`config.mk`:
```
export PLATFORM = asap7
export DESIGN_NAME = mem_arb
export DESIGN_NICKNAME = d
export VERILOG_FILES = /design/src/rtl/mem_arb.sv
export SDC_FILE = /design/constraint.sdc
export NUM_CORES = 1
export LEC_CHECK = 0
export BUFFER_PORTS_ARGS = -buffer_cell BUFx2_ASAP7_75t_R
export CORE_MARGIN = 1.2
export CORE_UTILIZATION = 45
export CORNER = BC
export CTS_CLUSTER_DIAMETER = 10
export DETAILED_ROUTE_END_ITERATION = 10
export GPL_TIMING_DRIVEN = 1
export HOLD_SLACK_MARGIN = 3.0
export PLACE_DENSITY = 0.95
export SLEW_MARGIN = 30
export SYNTH_ARGS = -nofsm -noshare
export SYNTH_HDL_FRONTEND = slang
export SYNTH_SLANG_ARGS = --single-unit
```
`constraint.sdc`:
```
# times in ps, capacitances in fF
create_clock -name i_clk -period 500 [get_ports i_clk]
set_input_delay 125 -clock i_clk [delete_from_list [all_inputs] [get_ports i_clk]]
set_output_delay 125 -clock i_clk [all_outputs]
set_load 2 [all_outputs]
```
`src/rtl/mem_arb.sv`:
```
// rtl/mem_arb.sv - two-requester (icache/dcache) line-transfer arbiter onto one memory port
// Grants whole BEATS-word lines; ties alternate using the last grant.
module mem_arb #(
  parameter int BEATS = 4
) (
  input  logic                     i_clk,
  input  logic                     i_rst_n,
  input  logic                     i_ic_req,
  input  logic [31:0]              i_ic_addr,
  output logic                     o_ic_rvalid,
  output logic                     o_ic_done,
  input  logic                     i_dc_req,
  input  logic                     i_dc_we,
  input  logic [31:0]              i_dc_addr,
  input  logic [31:0]              i_dc_wdata,
  output logic                     o_dc_rvalid,
  output logic                     o_dc_done,
  output logic [31:0]              o_rdata,
  output logic [$clog2(BEATS)-1:0] o_beat,
  output logic                     o_mem_req,
  output logic                     o_mem_we,
  output logic [31:0]              o_mem_addr,
  output logic [31:0]              o_mem_wdata,
  input  logic                     i_mem_ready,
  input  logic                     i_mem_rvalid,
  input  logic [31:0]              i_mem_rdata
);

  localparam int BW = $clog2(BEATS);
  localparam int CW = BW + 1;

  typedef enum logic [1:0] {IDLE, GNT_I, GNT_D} state_t;

  state_t        state, state_nx;
  logic          last_gnt_d;
  logic [CW-1:0] issue_cnt, ret_cnt;
  logic [31:0]   base;
  logic          we;
  logic          accept, wr_mode, rd_active, rd_beat, last_rd, last_wr, done;

  assign o_mem_req = (state != IDLE) && (issue_cnt < CW'(BEATS));
  assign accept    = o_mem_req && i_mem_ready;
  assign wr_mode   = (state == GNT_D) && we;

  // Returns are only accepted while a read line is open and short of BEATS.
  assign rd_active = (state != IDLE) && !wr_mode && (ret_cnt < CW'(BEATS));
  assign rd_beat   = rd_active && i_mem_rvalid;
  assign last_rd   = rd_beat && (ret_cnt == CW'(BEATS - 1));
  assign last_wr   = wr_mode && accept && (issue_cnt == CW'(BEATS - 1));
  assign done      = last_rd || last_wr;

  assign o_mem_we    = wr_mode;
  assign o_mem_addr  = base + {{(32 - CW - 2){1'b0}}, issue_cnt, 2'b00};
  assign o_mem_wdata = i_dc_wdata;
  assign o_ic_rvalid = rd_beat && (state == GNT_I);
  assign o_dc_rvalid = rd_beat && (state == GNT_D);
  assign o_ic_done   = done && (state == GNT_I);
  assign o_dc_done   = done && (state == GNT_D);
  assign o_rdata     = rd_beat ? i_mem_rdata : 32'd0;
  assign o_beat      = wr_mode ? issue_cnt[BW-1:0] : ret_cnt[BW-1:0];

  always_comb begin
    state_nx = state;
    unique case (state)
      IDLE: begin
        if (i_ic_req && i_dc_req) state_nx = last_gnt_d ? GNT_I : GNT_D;
        else if (i_dc_req)        state_nx = GNT_D;
        else if (i_ic_req)        state_nx = GNT_I;
      end
      GNT_I, GNT_D: begin
        if (done) state_nx = IDLE;
      end
      default: state_nx = IDLE;
    endcase
  end

  always_ff @(posedge i_clk) begin
    if (!i_rst_n) begin
      state      <= IDLE;
      last_gnt_d <= 1'b0;
      issue_cnt  <= '0;
      ret_cnt    <= '0;
      base       <= 32'd0;
      we         <= 1'b0;
    end else begin
      state <= state_nx;
      if (state == IDLE) begin
        issue_cnt <= '0;
        ret_cnt   <= '0;
        if (state_nx == GNT_I) begin
          base       <= {i_ic_addr[31:BW+2], {(BW + 2){1'b0}}};
          we         <= 1'b0;
          last_gnt_d <= 1'b0;
        end else if (state_nx == GNT_D) begin
          base       <= {i_dc_addr[31:BW+2], {(BW + 2){1'b0}}};
          we         <= i_dc_we;
          last_gnt_d <= 1'b1;
        end
      end else if (done) begin
        issue_cnt <= '0;
        ret_cnt   <= '0;
      end else begin
        if (accept)  issue_cnt <= issue_cnt + 1'b1;
        if (rd_beat) ret_cnt   <= ret_cnt + 1'b1;
      end
    end
  end

  spurious_rvalid: assert property (@(posedge i_clk) disable iff (!i_rst_n)
                                    i_mem_rvalid |-> rd_active)
    else $warning("mem_arb: i_mem_rvalid with no read outstanding, ignored");

endmodule

```
# ---- Yosys cells after proc, flatten, opt, wreduce, memory -nomap -nowiden
# Cells that the tools add are included.
dict set report classes {
  add_sub_neg 3
  mul 0
  div_mod_pow 0
  n_lt_le_gt_ge 2
  n_eq_ne 6
  shifts 0
  mux 14
  n_bitwise 1
  n_reduce_logical 22
}
# cell n
set op_table {}
lappend op_table {{$mux W32} 3}
lappend op_table {{$add A32 B5 Y32} 1}
lappend op_table {{$logic_and A1 B1 Y1} 14}
lappend op_table {{$mux W2} 6}
lappend op_table {{$add A3 B1 Y3 const B} 2}
lappend op_table {{$eq A3 B2 Y1 const B} 2}
lappend op_table {{$lt A3 B3 Y1 const B} 2}
lappend op_table {{$eq A2 B1 Y1 const B} 2}
lappend op_table {{$eq A2 B2 Y1 const B} 2}
lappend op_table {{$mux W1} 4}
lappend op_table {{$pmux W2 S2} 1}
lappend op_table {{$reduce_bool A2 Y1} 2}
lappend op_table {{$reduce_or A3 Y1} 1}
lappend op_table {{$logic_not A2 Y1} 1}
lappend op_table {{$reduce_and A2 Y1} 1}
lappend op_table {{$reduce_or A2 Y1} 1}
lappend op_table {{$logic_not A1 Y1} 1}
lappend op_table {{$logic_or A1 B1 Y1} 1}
lappend op_table {{$not A1 Y1} 1}
dict set report word_totals {
  regBits 42
  latchBits 0
  mem_bits_rw 0
  romBits 0
  word_cells 54
  n_memories 0
}

# ---- Logic depth before layout (Yosys ltp)
# Gate-level depths: netlist of run 1.
dict set report logic_depth {
  ltp_word 13
  ltp_mapped 7
  ltp_nobuf 5
}

# ---- Worst setup path before layout of run 1
# OpenSTA, ideal clock, no wires.
dict set report synth_timing {
  path_type {register -> output}
  from {register issue_cnt[2]}
  to {output port o_mem_addr[31]}
  arrival_time_ps 232.7
  required_ps 375.0
  slack_ps 142.3
  path_stages_with_launch 8
  n_path_buf 2
  path_cell_list {DFFHQNx1 > BUFx6f > OR4x2 > OR5x1 > OR3x1 > BUFx6f > OR5x1 > XNOR2x1}
}
dict set report synth_between {
  elab_chain_len 1
}
# element line_no
set synth_lines {}
lappend synth_lines {{start, declared} 36} ;# logic [CW-1:0] issue_cnt, ret_cnt;
lappend synth_lines {{start signal, assigned} 103} ;# if (accept) issue_cnt <= issue_cnt + 1'b1;
lappend synth_lines {{$add A32 B5 Y32} 53} ;# assign o_mem_addr = base + {{(32 - CW - 2){1'b0}}, issue_cnt, 2'b00};
lappend synth_lines {{end, declared} 22} ;# output logic [31:0] o_mem_addr,
# Every way passes these cells.

# ---- Worst setup path after layout of run 1
# Same ends and word-level chain as after synthesis.

==> results of run 1 <==
## final cells by class
type | count | area, sq um | share of cell area (%)
clock inverter | 1 | 0.0729 | 0.138
timing repair buffer | 165 | 12.0 | 22.8
inverter | 39 | 1.71 | 3.23
sequential | 38 | 11.1 | 21.0
clock buffer | 7 | 0.510 | 0.967
multi-input combinational | 226 | 25.2 | 47.8
tie | 2 | 0.0875 | 0.166
tap | 70 | 2.04 | 3.87
## power breakdown
group / total [mW] / internal [mW] / switching (mW) / leakage [nW]
clock: 0.0585 / 0.0197 / 0.0388 / 0.353
sequential: 0.151 / 0.136 / 0.0153 / 6.12
combinational: 0.162 / 0.0911 / 0.0711 / 27.7
total: 0.372 / 0.247 / 0.125 / 34.2
## logic make-up (layout without fill, tap and decap cells)
kind of cell	Yosys count	after routing	synth area share, %
compound gates	78	78	22.9
xor+xnor	23	23	8.81
buf+inv	101	212	14.9
flops	38	38	25.9
other cells	1	2	0.102
simple gates	125	125	27.3
## synthesized netlist by cell type, drive strengths merged (4+ instances only)
cell type,count,area (sq um)
AND2,74,6.47
BUF,62,4.68
INV,39,1.71
DFFHQN,38,11.1
OA211,32,3.73
AO221,28,4.08
XNOR2,22,3.60
OR3,15,1.59
AND3,10,0.875
OA21,7,0.714
OAI21,7,0.816
OR4,5,0.554
NAND2,4,0.350
NOR2,4,0.350
## layer usage
| layer | track usage [%] | vias to the layer above | wire [microns] |
|---|---|---|---|
| M7 | 0 | - | 0 |
| M6 | 0.547 | 0 | 5 |
| M5 | 4.52 | 20 | 125 |
| M4 | 3.99 | 155 | 123 |
| M3 | 16.5 | 292 | 476 |
| M2 | 16.3 | 1773 | 349 |
| M1 | - | 1433 | - |
## flip-flops by register name, indices dropped and copies added, names as in the netlist
| signal | flops |
|---|---|
| we | 1 |
| base | 28 |
| issue_cnt | 3 |
| state | 2 |
| ret_cnt | 3 |
| last_gnt_d | 1 |
## path summary, 6_finish.rpt
kind / slack (ps) / to / depth (start not counted)
max: 65 / o_mem_addr[31] / 6
min: 54 / ret_cnt[2] / 2
max reg2reg: 257 / ret_cnt[0] / 5
min reg2reg: 54 / ret_cnt[2] / 2
## worst max-delay path: stages, from the launching register on
cell	delay [ps]
DFFHQNx1	59
OR4x2	46
OR5x1	48
OR3x1	43
OR5x1	41
XNOR2x1	16
BUFx2	16
## per-stage QoR
step | util (%) | instance area, sq um | hold slack (ps)
global route | 57.7 | 52.8 | 55.3
CTS | 57.7 | 52.8 | 53.5
floorplan | - | 42.8 | 49.5
detailed placement | 57.1 | 52.2 | 52.3
global placement | 57.1 | 52.2 | 51.4
finish | 57.7 | 52.8 | 53.9
==> flow_metrics.env, run 1 <==
export IMPL_wl_microns=1080
export IMPL_layout_commonest_cell="BUFx2"
export IMPL_path_clk_slew_ps=26
export IMPL_fin_nets=612
export IMPL_portBuffers=164
export IMPL_synth_flop_cell="DFFHQNx1"
export IMPL_ys_types=30
export IMPL_grt_max_degree=36
export IMPL_critical_path_class="reg2out"
export IMPL_arrival_ps=310
export IMPL_cts_buffer_depth=2
export IMPL_gp_congestion=0.544
export IMPL_vias=3673
export IMPL_syn_area_sq_um=42.7
export IMPL_ant_nets=0
export IMPL_fillers=477
export IMPL_ctsHtreeMaxLevel=2
export IMPL_io_pins=239
export IMPL_grt_first_pass_wirelength_microns=1680
export IMPL_powerDensity_nw_per_um2=7050
export IMPL_cap_violations=0
export IMPL_worstHoldPathType="reg2reg"
export IMPL_ys_ff_latch=38
export IMPL_fmax_mhz=2300
export IMPL_start_util_pct=46.8
export IMPL_synth_seq_area_share_pct=25.9
export IMPL_die_w_microns=12.1
export IMPL_r2r_start="state[0]"
export IMPL_syn_area_per_cell_sq_um=0.117
export IMPL_dp_cells=540
export IMPL_syn_inst=366
export IMPL_status="finished clean"
export IMPL_start_kind="flop"
export IMPL_place_ws_ps=107
export IMPL_ys_warn_count=1
export IMPL_viasPerCell=6.70
export IMPL_fin_crit_ps=435
export IMPL_clock_latency_ps=38
export IMPL_cts_root_buffer="BUFx2"
export IMPL_drt_iter0_markers=133
export IMPL_fin_tns_setup_ps=0
export IMPL_core_area_sq_um=91.3
export IMPL_synthArstFlopShare_pct=0
export IMPL_cts_tree="built"
export IMPL_ctsHoldBuffers=0
export IMPL_fin_cells=548
export IMPL_hpwl_microns=884
export IMPL_fin_ws_ps=64.8
export IMPL_ir_drop_mv=1.75
export IMPL_setup_worst_path_start="issue_cnt[2]"
export IMPL_endpoint_kind="output pin"
export IMPL_wl_per_cell_microns=1.97
export IMPL_relSlewSlack_pct=51.4
export IMPL_finalPower_mw=0.372
export IMPL_cts_resized=0
export IMPL_globalRouteOverflowTotal=0
export IMPL_rsz0062_at_grt="false"
export IMPL_rows=35
export IMPL_drive_gt1_share_pct=66.7
export IMPL_remaining_drc_errors=0
export IMPL_setup_viol=0
export IMPL_hold_viol=0
export IMPL_fin_skew_ps=2.87
export IMPL_dr_pass1_iters=4
export IMPL_grt_usage_pct=8.47
export IMPL_p_leak_nw=34.2
export IMPL_crit_required_ps=375
export IMPL_grt_pass1_vias=3730
export IMPL_layout_common_cells="171 x BUFx2, 74 x AND2x2, 39 x INVx1"
export IMPL_min_period_over_period_pct=87.0
export IMPL_die_h_microns=12.1
export IMPL_path_max_fanout=9
export IMPL_clock_sinks=38
export IMPL_min_from="ret_cnt[2]"
export IMPL_diodes=0
export IMPL_cts_buffers=5
export IMPL_syn_to_final_growth_pct=23.5
export IMPL_postCtsSetupRepairBufs=0
export IMPL_final_max_slew_viol_count=0
export IMPL_dieArea_sq_um=147
export IMPL_worst_pin_slew_ps=155
Note: power is estimated with default switching activity, not from simulation.
==> inputs of run 2 (changes only) <==
Settings changed: CTS_BUF_LIST set to BUFx4_ASAP7_75t_R BUFx8_ASAP7_75t_R.
==> run 2 against run 1 <==
Against the previous run: hold slack got worse by 0.23 ps; flip-flop and latch count unchanged; global-route usage unchanged; highest routed layer unchanged; largest power group unchanged.
==> flow_metrics.env, run 2 (synthesis gave the netlist of run 1 again) <==
export IMPL_gp_congestion=0.544
export IMPL_grt_first_pass_wirelength_microns=1680
export IMPL_fin_cells=548
export IMPL_rows=35
export IMPL_worstHoldPathType="reg2reg"
export IMPL_regMostFlops="base"
export IMPL_drt_iter0_markers=133
export IMPL_die_h_microns=12.1
export IMPL_cts_buffer_depth=2
export IMPL_fin_skew_ps=2.60
export IMPL_place_ws_ps=107
export IMPL_fin_ws_ps=64.3
export IMPL_largest_reg_flops=28
export IMPL_crit_required_ps=375
export IMPL_clkPwrFrac_pct=18.9
export IMPL_final_cell_area_sq_um=53.0
export IMPL_clock_latency_ps=42
export IMPL_rsz0062_at_grt="false"
export IMPL_min_period_over_period_pct=87.1
export IMPL_syn_to_final_growth_pct=24.0
export IMPL_ir_drop_mv=1.85
export IMPL_p_sw_mw=0.125
export IMPL_internal_power_mw=0.262
export IMPL_path_clk_slew_ps=17
export IMPL_clock_sinks=38
export IMPL_fin_tns_setup_ps=0
export IMPL_reg_top3="base (28), issue_cnt (3), ret_cnt (3)"
export IMPL_dp_cells=540
export IMPL_core_area_sq_um=91.3
export IMPL_cts_resized=0
export IMPL_setup_viol=0
export IMPL_dieArea_sq_um=147
export IMPL_viasPerCell=6.72
export IMPL_cts_tree="built"
export IMPL_cts_root_buffer="BUFx4"
export IMPL_fmax_mhz=2300
export IMPL_worst_pin_slew_ps=156
export IMPL_ant_nets=0
export IMPL_p_leak_nw=34.4
export IMPL_start_kind="flop"
export IMPL_wl_microns=1080
export IMPL_grt_usage_pct=8.47
export IMPL_placed_area_sq_um=52.2
export IMPL_status="finished clean"
export IMPL_layout_common_cells="164 x BUFx2, 74 x AND2x2, 39 x INVx1"
export IMPL_ctsHtreeMaxLevel=2
export IMPL_finalPower_mw=0.387
export IMPL_layout_commonest_cell="BUFx2"
export IMPL_grt_max_degree=36
export IMPL_dr_pass1_iters=6
export IMPL_final_max_slew_viol_count=0
export IMPL_portBuffers=164
export IMPL_remaining_drc_errors=0
export IMPL_fin_nets=612
export IMPL_wl_per_cell_microns=1.97
export IMPL_diodes=0
export IMPL_powerDensity_nw_per_um2=7310
export IMPL_ctsHoldBuffers=0
export IMPL_holdWs_ps=53.6
export IMPL_path_max_fanout=9
export IMPL_cap_violations=0
export IMPL_postCtsSetupRepairBufs=0
export IMPL_fin_crit_ps=436
export IMPL_hold_viol=0
export IMPL_io_pins=239
export IMPL_fillers=480
export IMPL_hpwl_microns=884
export IMPL_arrival_ps=311
export IMPL_grt_pass1_vias=3729
export IMPL_relSlewSlack_pct=51.1
export IMPL_combPwrFrac_pct=41.9
export IMPL_final_util_pct=58.0
export IMPL_pwr_share_seq_pct=39.2
export IMPL_vias=3683
export IMPL_globalRouteOverflowTotal=0
export IMPL_die_w_microns=12.1
export IMPL_cts_buffers=5
export IMPL_netSwitchingFraction_pct=32.3
export IMPL_drive_gt1_share_pct=66.7
export IMPL_endpoint_kind="output pin"
export IMPL_critical_path_class="reg2out"
export IMPL_start_util_pct=46.8
-- run 2: per-layer routing --
metal | global-route usage [%] | wire, microns | up-vias
M7 | 0 | 0 | -
M6 | 0.547 | 5 | 0
M5 | 4.52 | 120 | 20
M4 | 3.99 | 125 | 155
M3 | 16.5 | 479 | 294
M2 | 16.3 | 347 | 1781
M1 | - | - | 1433
-- run 2: final timing paths --
check                                      end          from  slack [ps]  cells past startpoint
worst max-delay path            o_mem_addr[31]  issue_cnt[2]          64                      6
worst min-delay path                ret_cnt[2]    ret_cnt[2]          54                      2
worst max register to register         base[4]      state[0]         258                      5
worst min register to register      ret_cnt[2]    ret_cnt[2]          54                      2
-- run 2: cell type report --
cell class | count | area (sq um) | area share, %
multi-input cells | 226 | 25.2 | 47.6
repair buffers | 165 | 12.0 | 22.7
flip-flops and latches | 38 | 11.1 | 20.9
well taps | 70 | 2.04 | 3.85
inverters | 39 | 1.71 | 3.22
clock buffers | 7 | 0.714 | 1.35
tie cells | 2 | 0.0875 | 0.165
clock inverters | 1 | 0.0729 | 0.138
-- run 2: power groups by stage --
stage	sequential, mW	combinational (mW)	clock [mW]
after floorplan	0.153	0.130	0
after global placement	0.155	0.161	0
after detailed placement	0.156	0.163	0
after CTS	0.152	0.163	0.0738
after global routing	0.153	0.170	0.0772
final	0.152	0.162	0.0731
-- run 2: worst max-delay path, stage by stage (launching register included) --
cell and delay, ps:
DFFHQNx1 57, OR4x2 46, OR5x1 48, OR3x1 43
OR5x1 41, XNOR2x1 16, BUFx2 16
==> inputs of run 3 (changes only) <==
Settings changed: CORE_UTILIZATION 45 to 40, PLACE_DENSITY 0.95 to 0.88.
==> run 3 against run 2 <==
Against the previous run: combinational power barely moved; worst setup slack got worse by 11 ps; hold slack got worse by 1.4 ps; register-to-register slack improved by 3 ps; sequential power barely moved; via count rose by 0.38%; global-route usage fell by 0.16 points.
==> flow_metrics.env, run 3 (synthesis gave the netlist of run 1 again) <==
export IMPL_status="finished clean"
export IMPL_ir_drop_mv=1.92
export IMPL_layout_commonest_cell="BUFx2"
export IMPL_critPathTopFamily="simple AND/OR/NAND/NOR gates"
export IMPL_largest_reg_flops=28
export IMPL_fin_skew_ps=2.77
export IMPL_path_clk_slew_ps=18
export IMPL_dp_cells=544
export IMPL_powerDensity_nw_per_um2=7140
export IMPL_relSlewSlack_pct=51.4
export IMPL_seq_area_sq_um=11.1
export IMPL_viasPerCell=6.71
export IMPL_slowest_stage="DFFHQNx1"
export IMPL_ctsHtreeMaxLevel=2
export IMPL_layout_common_cells="164 x BUFx2, 74 x AND2x2, 39 x INVx1"
export IMPL_wl_microns=1160
export IMPL_crit_path_max_incr_delay_ps=57
export IMPL_routed_wl_m3_microns=501
export IMPL_cts_buffer_depth=2
export IMPL_cap_violations=0
export IMPL_hold_viol=0
export IMPL_dr_pass1_iters=4
export IMPL_postCtsSetupRepairBufs=0
export IMPL_io_pins=239
export IMPL_min_period_over_period_pct=89.4
export IMPL_die_w_microns=12.7
export IMPL_globalRouteOverflowTotal=0
export IMPL_fin_crit_ps=447
export IMPL_clock_latency_ps=42
export IMPL_endpoint_kind="output pin"
export IMPL_portBuffers=164
export IMPL_start_util_pct=41.7
export IMPL_grt_pass1_vias=3684
export IMPL_cts_tree="built"
export IMPL_regMostFlops="base"
export IMPL_ant_nets=0
export IMPL_multiInputGateArea_sq_um=25.2
export IMPL_fin_nets=612
export IMPL_arrival_ps=322
export IMPL_die_h_microns=12.7
export IMPL_syn_to_final_growth_pct=23.9
export IMPL_top_layer="M6"
export IMPL_gp_congestion=0.595
export IMPL_cts_root_buffer="BUFx4"
export IMPL_critPathBufInv=1
export IMPL_grt_max_degree=36
export IMPL_fin_tns_setup_ps=0
export IMPL_fin_cells=551
export IMPL_path_cells="OR4x2, OR5x1, OR3x1, OR5x1, XNOR2x1, BUFx2"
export IMPL_cts_buffers=5
export IMPL_core_area_sq_um=102
export IMPL_wl_per_cell_microns=2.11
export IMPL_grt_first_pass_wirelength_microns=1770
export IMPL_vias=3697
export IMPL_wl_m2_microns=385
export IMPL_critical_path_class="reg2out"
export IMPL_wl_m4_microns=143
export IMPL_drt_iter0_markers=140
export IMPL_crit_top_cell="OR5x1"
export IMPL_worst_pin_slew_ps=155
export IMPL_p_leak_nw=34.3
export IMPL_clock_sinks=38
export IMPL_cts_resized=0
export IMPL_start_kind="flop"
export IMPL_worstHoldPathType="reg2reg"
export IMPL_path_max_fanout=9
export IMPL_ctsHoldBuffers=0
export IMPL_hpwl_microns=952
export IMPL_reg_top3="base (28), issue_cnt (3), ret_cnt (3)"
export IMPL_setup_viol=0
export IMPL_rows=37
export IMPL_rsz0062_at_grt="false"
export IMPL_fillers=533
export IMPL_crit_required_ps=375
export IMPL_remaining_drc_errors=0
export IMPL_fmax_mhz=2240
export IMPL_final_max_slew_viol_count=0
export IMPL_grt_usage_pct=8.31
export IMPL_drive_gt1_share_pct=66.7
export IMPL_dieArea_sq_um=162
export IMPL_diodes=0
## run 3: cell types whose count changed in the layout (fill, tap and decap cells not counted), sizes merged
cell | previous run | this run
BUF | 172 | 170
INV | 40 | 41
## run 3: metal layers
layer  vias to the layer above  track usage (%)
M1                        1431                -
M2                        1800             16.4
M3                         286             15.6
M4                         162             4.28
M5                          18             4.48
M6                           0            0.382
M7                           -                0
## run 3: cell type report
type,count,area share [%]
clock buffer,5,0.964
clock inverter,2,0.220
inverter,39,3.22
multi-input combinational,226,47.6
sequential,38,20.9
tap,74,4.08
tie,2,0.165
timing repair buffer,165,22.8
## run 3: path summary, 6_finish.rpt
| kind | slack, ps | cells past startpoint | endpoint | startpoint |
|---|---|---|---|---|
| worst max register to register | 261 | 5 | ret_cnt[0] | state[0] |
| worst min-delay path | 52 | 2 | ret_cnt[2] | ret_cnt[2] |
| worst max-delay path | 53 | 6 | o_mem_addr[31] | issue_cnt[2] |
| worst min register to register | 52 | 2 | ret_cnt[2] | ret_cnt[2] |
## run 3: where the power goes
part / switching (mW) / total, mW / internal (mW)
combinational: 0.0710 / 0.162 / 0.0911
clock: 0.0384 / 0.0637 / 0.0254
sequential: 0.0152 / 0.152 / 0.136
## run 3: metrics by stage
| stage | instance area, sq um | setup WS (ps) | power (mW) | utilization (%) | hold slack, ps |
|---|---|---|---|---|---|
| floorplan | 42.8 | 142 | 0.283 | - | 49.5 |
| global placement | 52.3 | 105 | 0.316 | 51.0 | 51.2 |
| detailed placement | 52.3 | 104 | 0.319 | 51.0 | 51.9 |
| CTS | 52.9 | 56.7 | 0.380 | 51.6 | 52.6 |
| global route | 52.9 | 45.6 | 0.391 | 51.6 | 55.3 |
| finish | 52.9 | 53.1 | 0.378 | 51.6 | 52.3 |
## run 3: worst reg2reg max path: stages, from the launching register on
cell and delay [ps]:
DFFHQNx1 53, INVx1 24, AO21x1 19, AND3x1 80, XNOR2x2 42, AND2x2 15
